==> src/rtl/pipe_hazard_unit_pkg.sv <==
// -----------------------------------------------------------------------------
// pipe_hazard_unit_pkg
// Shared constants for the hazard/forwarding controller and the control unit.
//   - Stage indices as seen on the forward-select buses (0 = register file).
//   - Result-stage codes the control unit drives on id_res_stage.
//   - A helper that decides whether a matched writer can be forwarded yet.
// -----------------------------------------------------------------------------
package pipe_hazard_unit_pkg;

    localparam int STAGE_RF  = 0;
    localparam int STAGE_EXE = 1;
    localparam int STAGE_MEM = 2;
    localparam int STAGE_WB  = 3;

    // Result-stage codes: the stage whose combinational output first carries
    // the value. ALU results appear out of EXE, load data out of MEM.
    localparam int RES_ALU  = STAGE_EXE;
    localparam int RES_LOAD = STAGE_MEM;

    // A writer sitting in stage `p` can feed decode once the stage that
    // produces its result has been reached.
    function automatic logic stage_ready(input int p, input int res_stage);
        return (p >= res_stage);
    endfunction

endpackage

==> src/rtl/pipe_hazard_unit_match.sv <==
// -----------------------------------------------------------------------------
// pipe_hazard_unit_match (operand_match)
// Searches the scoreboard for the youngest in-flight writer of one source
// register and reports whether its result can be forwarded yet.
// Ports:
//   src            in   source register address
//   used           in   source is actually read by the instruction
//   sb_valid       in   per-entry valid, entry i = instruction in stage i+1
//   sb_dst         in   flattened destination addresses, entry i at [i*W +: W]
//   sb_res         in   flattened result stages, entry i at [i*SEL_W +: SEL_W]
//   hit_not_ready  out  youngest writer exists but has no result yet
//   fwd_sel        out  0 = register file, k = result bus of stage k
// -----------------------------------------------------------------------------
module pipe_hazard_unit_match
    import pipe_hazard_unit_pkg::*;
#(
    parameter int REG_ADDR_W = 5,
    parameter int PIPE_DEPTH = 3,
    parameter int SEL_W      = $clog2(PIPE_DEPTH + 1)
) (
    input  logic [REG_ADDR_W-1:0]            src,
    input  logic                             used,
    input  logic [PIPE_DEPTH-1:0]            sb_valid,
    input  logic [PIPE_DEPTH*REG_ADDR_W-1:0] sb_dst,
    input  logic [PIPE_DEPTH*SEL_W-1:0]      sb_res,
    output logic                             hit_not_ready,
    output logic [SEL_W-1:0]                 fwd_sel
);

    logic found;

    // Scan from entry 0 upward; the first hit is the youngest writer and
    // masks any older writer of the same register further down the pipe.
    always_comb begin
        hit_not_ready = 1'b0;
        fwd_sel       = '0;
        found         = 1'b0;
        for (int i = 0; i < PIPE_DEPTH; i++) begin
            if (!found && used && (src != '0) && sb_valid[i] &&
                (sb_dst[i*REG_ADDR_W +: REG_ADDR_W] == src)) begin
                found = 1'b1;
                if (stage_ready(i + 1, int'(sb_res[i*SEL_W +: SEL_W]))) begin
                    fwd_sel = SEL_W'(i + 1);
                end else begin
                    hit_not_ready = 1'b1;
                end
            end
        end
    end

endmodule

==> src/rtl/pipe_hazard_unit.sv <==
// -----------------------------------------------------------------------------
// pipe_hazard_unit
// Decode-side hazard detection and forwarding control. Keeps a scoreboard of
// register writes in flight in the post-decode stages and, in the same cycle,
// produces the decode stall and per-operand forward selects.
// Ports:
//   clk            in   clock, rising edge
//   rst            in   asynchronous active-low reset
//   id_valid       in   decode holds a real instruction
//   id_rs, id_rt   in   decode source addresses
//   id_rs_used     in   rs actually read
//   id_rt_used     in   rt actually read
//   id_we          in   instruction writes a register
//   id_dst         in   destination address
//   id_res_stage   in   stage whose output first carries the result
//   flush          in   kill the instruction in decode this cycle
//   stall          out  hold PC and IF/ID, bubble into ID/EXE
//   fwd_rs_sel     out  forward select for rs (0 = register file)
//   fwd_rt_sel     out  forward select for rt (0 = register file)
//   stall_cnt      out  saturating count of stalled cycles
// -----------------------------------------------------------------------------
module pipe_hazard_unit
    import pipe_hazard_unit_pkg::*;
#(
    parameter int REG_ADDR_W  = 5,
    parameter int PIPE_DEPTH  = 3,
    parameter int SEL_W       = $clog2(PIPE_DEPTH + 1),
    parameter int STALL_CNT_W = 16
) (
    input  logic                   clk,
    input  logic                   rst,
    input  logic                   id_valid,
    input  logic [REG_ADDR_W-1:0]  id_rs,
    input  logic [REG_ADDR_W-1:0]  id_rt,
    input  logic                   id_rs_used,
    input  logic                   id_rt_used,
    input  logic                   id_we,
    input  logic [REG_ADDR_W-1:0]  id_dst,
    input  logic [SEL_W-1:0]       id_res_stage,
    input  logic                   flush,
    output logic                   stall,
    output logic [SEL_W-1:0]       fwd_rs_sel,
    output logic [SEL_W-1:0]       fwd_rt_sel,
    output logic [STALL_CNT_W-1:0] stall_cnt
);

    // Scoreboard kept flattened so it shifts as plain vectors and feeds the
    // match blocks directly. Entry 0 sits in the low bits.
    logic [PIPE_DEPTH-1:0]            sb_valid;
    logic [PIPE_DEPTH*REG_ADDR_W-1:0] sb_dst;
    logic [PIPE_DEPTH*SEL_W-1:0]      sb_res;

    logic rs_not_ready;
    logic rt_not_ready;
    logic issue_write;

    pipe_hazard_unit_match #(
        .REG_ADDR_W (REG_ADDR_W),
        .PIPE_DEPTH (PIPE_DEPTH),
        .SEL_W      (SEL_W)
    ) u_match_rs (
        .src           (id_rs),
        .used          (id_rs_used),
        .sb_valid      (sb_valid),
        .sb_dst        (sb_dst),
        .sb_res        (sb_res),
        .hit_not_ready (rs_not_ready),
        .fwd_sel       (fwd_rs_sel)
    );

    pipe_hazard_unit_match #(
        .REG_ADDR_W (REG_ADDR_W),
        .PIPE_DEPTH (PIPE_DEPTH),
        .SEL_W      (SEL_W)
    ) u_match_rt (
        .src           (id_rt),
        .used          (id_rt_used),
        .sb_valid      (sb_valid),
        .sb_dst        (sb_dst),
        .sb_res        (sb_res),
        .hit_not_ready (rt_not_ready),
        .fwd_sel       (fwd_rt_sel)
    );

    // Flush overrides any hazard: the instruction is being killed anyway.
    assign stall = id_valid & ~flush & (rs_not_ready | rt_not_ready);

    // Writes to register 0 are never tracked; a stalled or flushed
    // instruction leaves a bubble behind.
    assign issue_write = id_valid & id_we & (id_dst != '0) & ~stall & ~flush;

    // Post-decode stages never stall, so the scoreboard shifts every cycle.
    always_ff @(posedge clk or negedge rst) begin
        if (!rst) begin
            sb_valid <= '0;
            sb_dst   <= '0;
            sb_res   <= '0;
        end else begin
            sb_valid <= {sb_valid[PIPE_DEPTH-2:0], issue_write};
            sb_dst   <= {sb_dst[(PIPE_DEPTH-1)*REG_ADDR_W-1:0], id_dst};
            sb_res   <= {sb_res[(PIPE_DEPTH-1)*SEL_W-1:0], id_res_stage};
        end
    end

    always_ff @(posedge clk or negedge rst) begin
        if (!rst) begin
            stall_cnt <= '0;
        end else if (stall && (stall_cnt != {STALL_CNT_W{1'b1}})) begin
            stall_cnt <= stall_cnt + 1'b1;
        end
    end

endmodule

==> config.mk <==
export PLATFORM = ihp-sg13g2
export DESIGN_NAME = pipe_hazard_unit
export DESIGN_NICKNAME = d
export VERILOG_FILES = /design/src/rtl/pipe_hazard_unit_pkg.sv /design/src/rtl/pipe_hazard_unit_match.sv /design/src/rtl/pipe_hazard_unit.sv
export SDC_FILE = /design/constraint.sdc
export NUM_CORES = 1
export LEC_CHECK = 0
export BUFFER_PORTS_ARGS = -buffer_cell sg13g2_buf_2
export CORE_MARGIN = 20
export CORE_UTILIZATION = 39
export DETAILED_ROUTE_END_ITERATION = 10
export GPL_ROUTABILITY_DRIVEN = 0
export REMOVE_ABC_BUFFERS = 1
export SLEW_MARGIN = 20
export SYNTH_ARGS = -nofsm -noshare
export SYNTH_HDL_FRONTEND = slang
export SYNTH_SLANG_ARGS = --single-unit
==> constraint.sdc <==
create_clock -name clk -period 1.5 [get_ports clk]
set_input_delay 0 -clock clk [delete_from_list [all_inputs] [get_ports clk]]
set_output_delay 0 -clock clk [all_outputs]
set_load 0.05 [all_outputs]
# Word-level counts from Yosys, hierarchy flattened
# Cells that the tools add are included.
# Widths: inputs -> output; s select.
# classes
n_addsub	1
order_cmp	2
eq_ne	7
muxes	20
bitwise_logic	9
reduce_logical	30
# op_table
op	count
$eq 5x5->1	6
$logic_and 1x1->1	23
$add 16x1->16 const B	1
$mux 2	8
$ne 16x16->1 const B	1
$reduce_bool 5->1	3
$mux 1	12
$and 1x1->1	6
$logic_not 1->1	4
$ge 1x2->1 const A	1
$ge 2x2->1 const A	1
$not 1->1	2
$or 1x1->1	1
# word_totals
reg_bits	38
in_bits	24
out_inout_bits	21
elab_cells	73

# Logic depth before layout (Yosys ltp)
# logic_depth
word_depth	17
ltp_mapped	9
mapped_depth_nobuf	7

# Cells and area by module
# Synthesis repeated with hierarchy kept, for this count alone.
# unflattened
hier_cells	170
hier_area_um2	3454.6
# modules_own_cells
module	n_inst	cells_each	area_each_um2	seq_area_each_um2
pipe_hazard_unit	1	104	2594.6	1959.6
pipe_hazard_unit_match	2	33	430.0	0.0

# Worst setup path after synthesis
# No wires, ideal clock.
# synth_path
kind	register to register
startpoint	register stall_cnt[0]
endpoint	register stall_cnt[10]
setup_ps	132
t_arrival_ps	1335
required_ps	1368
slack_ps	34
stages_incl_launch_ff	10
n_path_buf	2
synth_period_minus_slack_ps	1466
cell_sequence	dfrbpq_1 > and3_1 > buf_4 > and4_2 > a21oi_1 > nand2b_1 > o21ai_1 > buf_8 > nand3_1 > xnor2_1
# synth_via
elab_chain_cells	2
word_cells_on_any_way	3
classes_between	1 x add/sub; 1 x eq/ne; 1 x reduce/logical
# synth_lines
item	line_no	text
from (decl)	pipe_hazard_unit.sv:44	output logic [STALL_CNT_W-1:0] stall_cnt
from (signal assigned)	pipe_hazard_unit.sv:109	stall_cnt <= stall_cnt + 1'b1;
parallel branches: the longest is 2 deep, another holds $add 16x1->16	-	
# Parallel ways; which one is timed is not known.
# A chain may end at the register's enable or synchronous reset.

# Worst setup path after layout
# layout_path
startpoint	register sb_dst[1]
endpoint	register stall_cnt[2]
# layout_via
elab_chain_cells	12
word_cells_on_any_way	25
classes_between	2 x eq/ne; 8 x mux; 2 x bitwise; 13 x reduce/logical
# layout_lines
item	line_no	text
from (decl)	pipe_hazard_unit.sv:50	logic [PIPE_DEPTH*REG_ADDR_W-1:0] sb_dst;
from (signal assigned)	pipe_hazard_unit.sv:100	sb_dst <= {sb_dst[(PIPE_DEPTH-1)*REG_ADDR_W-1:0], id_dst};
$eq 5x5->1	pipe_hazard_unit_match.sv:40	(sb_dst[i*REG_ADDR_W +: REG_ADDR_W] == src)) begin
$logic_and 1x1->1	pipe_hazard_unit_match.sv:39	if (!found && used && (src != '0) && sb_valid[i] &&
$mux 1	pipe_hazard_unit_match.sv:39	
$logic_not 1->1	pipe_hazard_unit_match.sv:39	
$logic_and 1x1->1 (4 in series)	pipe_hazard_unit_match.sv:39	
$mux 1	pipe_hazard_unit_match.sv:39	
$or 1x1->1 (*)	pipe_hazard_unit.sv:86	assign stall = id_valid & ~flush & (rs_not_ready | rt_not_ready);
$and 1x1->1 (*)	pipe_hazard_unit.sv:86	
$logic_and 1x1->1 (*)	pipe_hazard_unit.sv:108	end else if (stall && (stall_cnt != {STALL_CNT_W{1'b1}})) begin
# Mark *: on every way between the ends. The rest lies on a longest branch, timed or not.

==> impl_metrics.csv <==
group,metric,value,unit
final_layout,antenna_cells,0,
global_routing,grt_pass1_wl,9480,um
final_layout,final_cells,255,
synthesis,yosysTopAreaCell,"dfrbpq_1",
worst_setup_path,cp.arrival,1.56,ns
synthesis,synth_seq_area_share,55.2,%
die,io_pins,45,
pwr,leakage,0.260,uW
clocking,clock_latency,0.22,ns
die,dieWidth,133,um
run_status,status,"completed",
pwr,share_comb_of_total_power,7.1,%
worst_setup_path,critPathTopFamily,"compound AO/OA/AOI/OAI gates",
global_routing,grt_max_degree,9,
timing,slew_viol_final,0,
die,rows,23,
clocking,cts.path.max_buffers,2,
die,die_area,17700,sq um
die,initial_core_util,41.9,%
timing,rsz0062_at_grt,"true",
die,tap-cell-count,0,
final_layout,drive_gt1_share,26.3,%
worst_setup_path,path_buf_inv,2,
pwr,pwr-share-seq,70.8,%
timing,fmax,686,MHz
pwr,p_sw_share,15.1,%
synthesis,synth_ff_type,"dfrbpq_1",
worst_setup_path,required,1.60,ns
clocking,cts.reportedPaths.clkPinSlew,0.04,ns
timing,drv_fanout,0,
timing,fin_skew,0.00429,ns
place,placed_area,3830,sq um
worst_setup_path,cp_max_fo,7,
worst_hold_path,hold_class,"primary input to flop",
synthesis,syn_avg_cell_area,19.7,sq um
synthesis,ys_types,26,
synthesis,yosysWarnings,1,
clocking,htree_levels,3,
pwr,switchingPower,299,uW
route,dr.first_iter.drc_count,52,
route,wl_per_cell,25.0,um
die,die_y,133,um
timing,worst_pin_slew,0.219,ns
timing,fin_setup_tns,0,ns
synthesis,syn-cell-area,3370,sq um
synthesis,synth-seq-cells,38,
final_layout,fin_util,53.0,%
final_layout,nets,279,
global_routing,overflow,0,
route,wl,6380,um
route,vias_per_cell,5.57,
place,dpl.hpwl,4980,um
synthesis,ys_top_cells_by_area,"dfrbpq_1 55%, xor2_1 12%, xnor2_1 7.3%",
timing,hold_violations,0,
pwr,p_total,1980,uW
synthesis,synth_cells,171,
route,drc_errors,0,
timing,fin_crit,1.46,ns
clocking,cts_tree,"built",
place,portBuffers,44,
timing,fin_crit_sh,97.2,%
synthesis,synth_common_cells,"38 x dfrbpq_1, 27 x xor2_1, 17 x xnor2_1",
worst_setup_path,end_kind,"flop",
worst_setup_path,ff2ff_setup_slack,0.04,ns
pwr,clockPowerShare,22.1,%
clocking,cts_root_buf,"buf_4",
worst_setup_path,path_class,"flop to flop",
pwr,peakVddDrop,0.00392,V
pwr,p_per_area,464,nW/um^2
global_routing,grt_antenna_before_repair,0,
clocking,cts.sinks,38,
route,drtAntennaViolNets,0,
route,firstDrtPassIters,4,
worst_setup_path,max_stage_delay,0.21,ns
worst_setup_path,crit_chain,"or2_2, a221oi_1, a22oi_1, nand3b_1, o21ai_1, buf_4, buf_8, nand3_1, xnor2_1",
clocking,cts_buffers,9,
timing,timing.slew.headroom,91.3,%
route,vias,1421,
global_routing,track_usage,5.06,%
global_routing,grt_pass1_vias,1462,
die,core,8050,sq um
synthesis,yosysMostFrequentCell,"dfrbpq_1",
flow_run,drv_cap,0,
place,placed_cells,226,
final_layout,finalInstanceArea,4270,sq um
timing,finalSetupViolCount,0,
synthesis,yosys.area.top_type_share,55.2,%
pwr,p_int,1680,uW
worst_setup_path,crit_path_start_kind,"flop",
worst_setup_path,crit_slowest_cell,"dfrbpq_2",
final_layout,syn_to_final_growth,26.4,%
-- cells in the final DEF, fill, tap and decap left out, types with 5 or more instances in the layout --
cell and instances:
inv_1 5, nor4_1 7, nand4_1 6, dfrbpq_1 33, xor2_1 27, dfrbpq_2 5, buf_4 10, buf_1 18
nor2b_1 5, nand2_1 15, nor2_1 6, dlygate4sd3_1 10, buf_2 44, xnor2_1 17, nand3_1 9
-- per-layer routing --
metal	global-route usage [%]	wire length [um]	up-vias
Metal3	7.96	2640	15
Metal1	-	-	790
Metal4	0.0536	124	0
Metal2	12.9	3620	616
Metal5	0	0	-
-- worst register-to-register path, stage delays in order, from the launching register on --
cell	delay (ns)
dfrbpq_2	0.21
or2_2	0.13
a221oi_1	0.21
a22oi_1	0.14
nand3b_1	0.13
o21ai_1	0.06
buf_4	0.14
buf_8	0.08
nand3_1	0.11
xnor2_1	0.12
-- power groups by stage --
stage | clock (uW) | combinational [uW] | sequential [uW]
CTS | 455 | 136 | 1400
global route | 488 | 151 | 1400
detailed placement | 0 | 120 | 1410
floorplan | 0 | 57.1 | 1410
global placement | 0 | 120 | 1410
finish | 437 | 140 | 1400
-- flip-flops by register name, summed over array words and instances (netlist names) --
register / cells
sb_dst: 15
sb_res: 4
sb_valid: 3
stall_cnt: 16
-- what timing repair did --
action | in CTS | in global routing
cloned | 0 | 0
setup buffers | 0 | 8
hold buffers | 10 | 0
endpoints found under the setup margin | 1 | 14
resized for setup | 4 | 10
pin swaps | 4 | 12
hold endpoints to repair | 11 | 0
-- per-stage QoR --
stage	worst slack (ns)	hold slack (ns)
after floorplan	-0.102	0.0322
after global placement	0.0421	0.0916
after detailed placement	-0.0191	0.0923
after CTS	0.00701	0.0735
after global routing	-0.0756	0.0876
final	0.0419	0.0951
-- logic make-up after synthesis --
family / count (synthesis) / synth area share [%]
compound gates: 14 / 4.62
simple gates: 69 / 19.1
buf+inv: 5 / 1.61
flops: 38 / 55.2
xor+xnor: 44 / 18.9
mux: 1 / 0.538
-- final cells by class --
cell class | instances | area, sq um
timing repair buffer | 75 | 755
sequential | 38 | 1870
clock buffer | 9 | 131
fill | 458 | 3790
clock inverter | 2 | 10.9
inverter | 3 | 16.3
multi-input combinational | 128 | 1480
-- path summary, 6_finish.rpt --
check / endpoint / cells past startpoint / from
max: stall_cnt[2] / 9 / sb_dst[1]
min: stall_cnt[14] / 4 / flush
max reg2reg: stall_cnt[2] / 9 / sb_dst[1]
min reg2reg: sb_res[2] / 0 / sb_res[0]
max in group asynchronous: sb_dst[11] / 4 / rst
min in group asynchronous: stall_cnt[15] / 2 / rst
No activity file was read; power rests on OpenSTA's default activity.
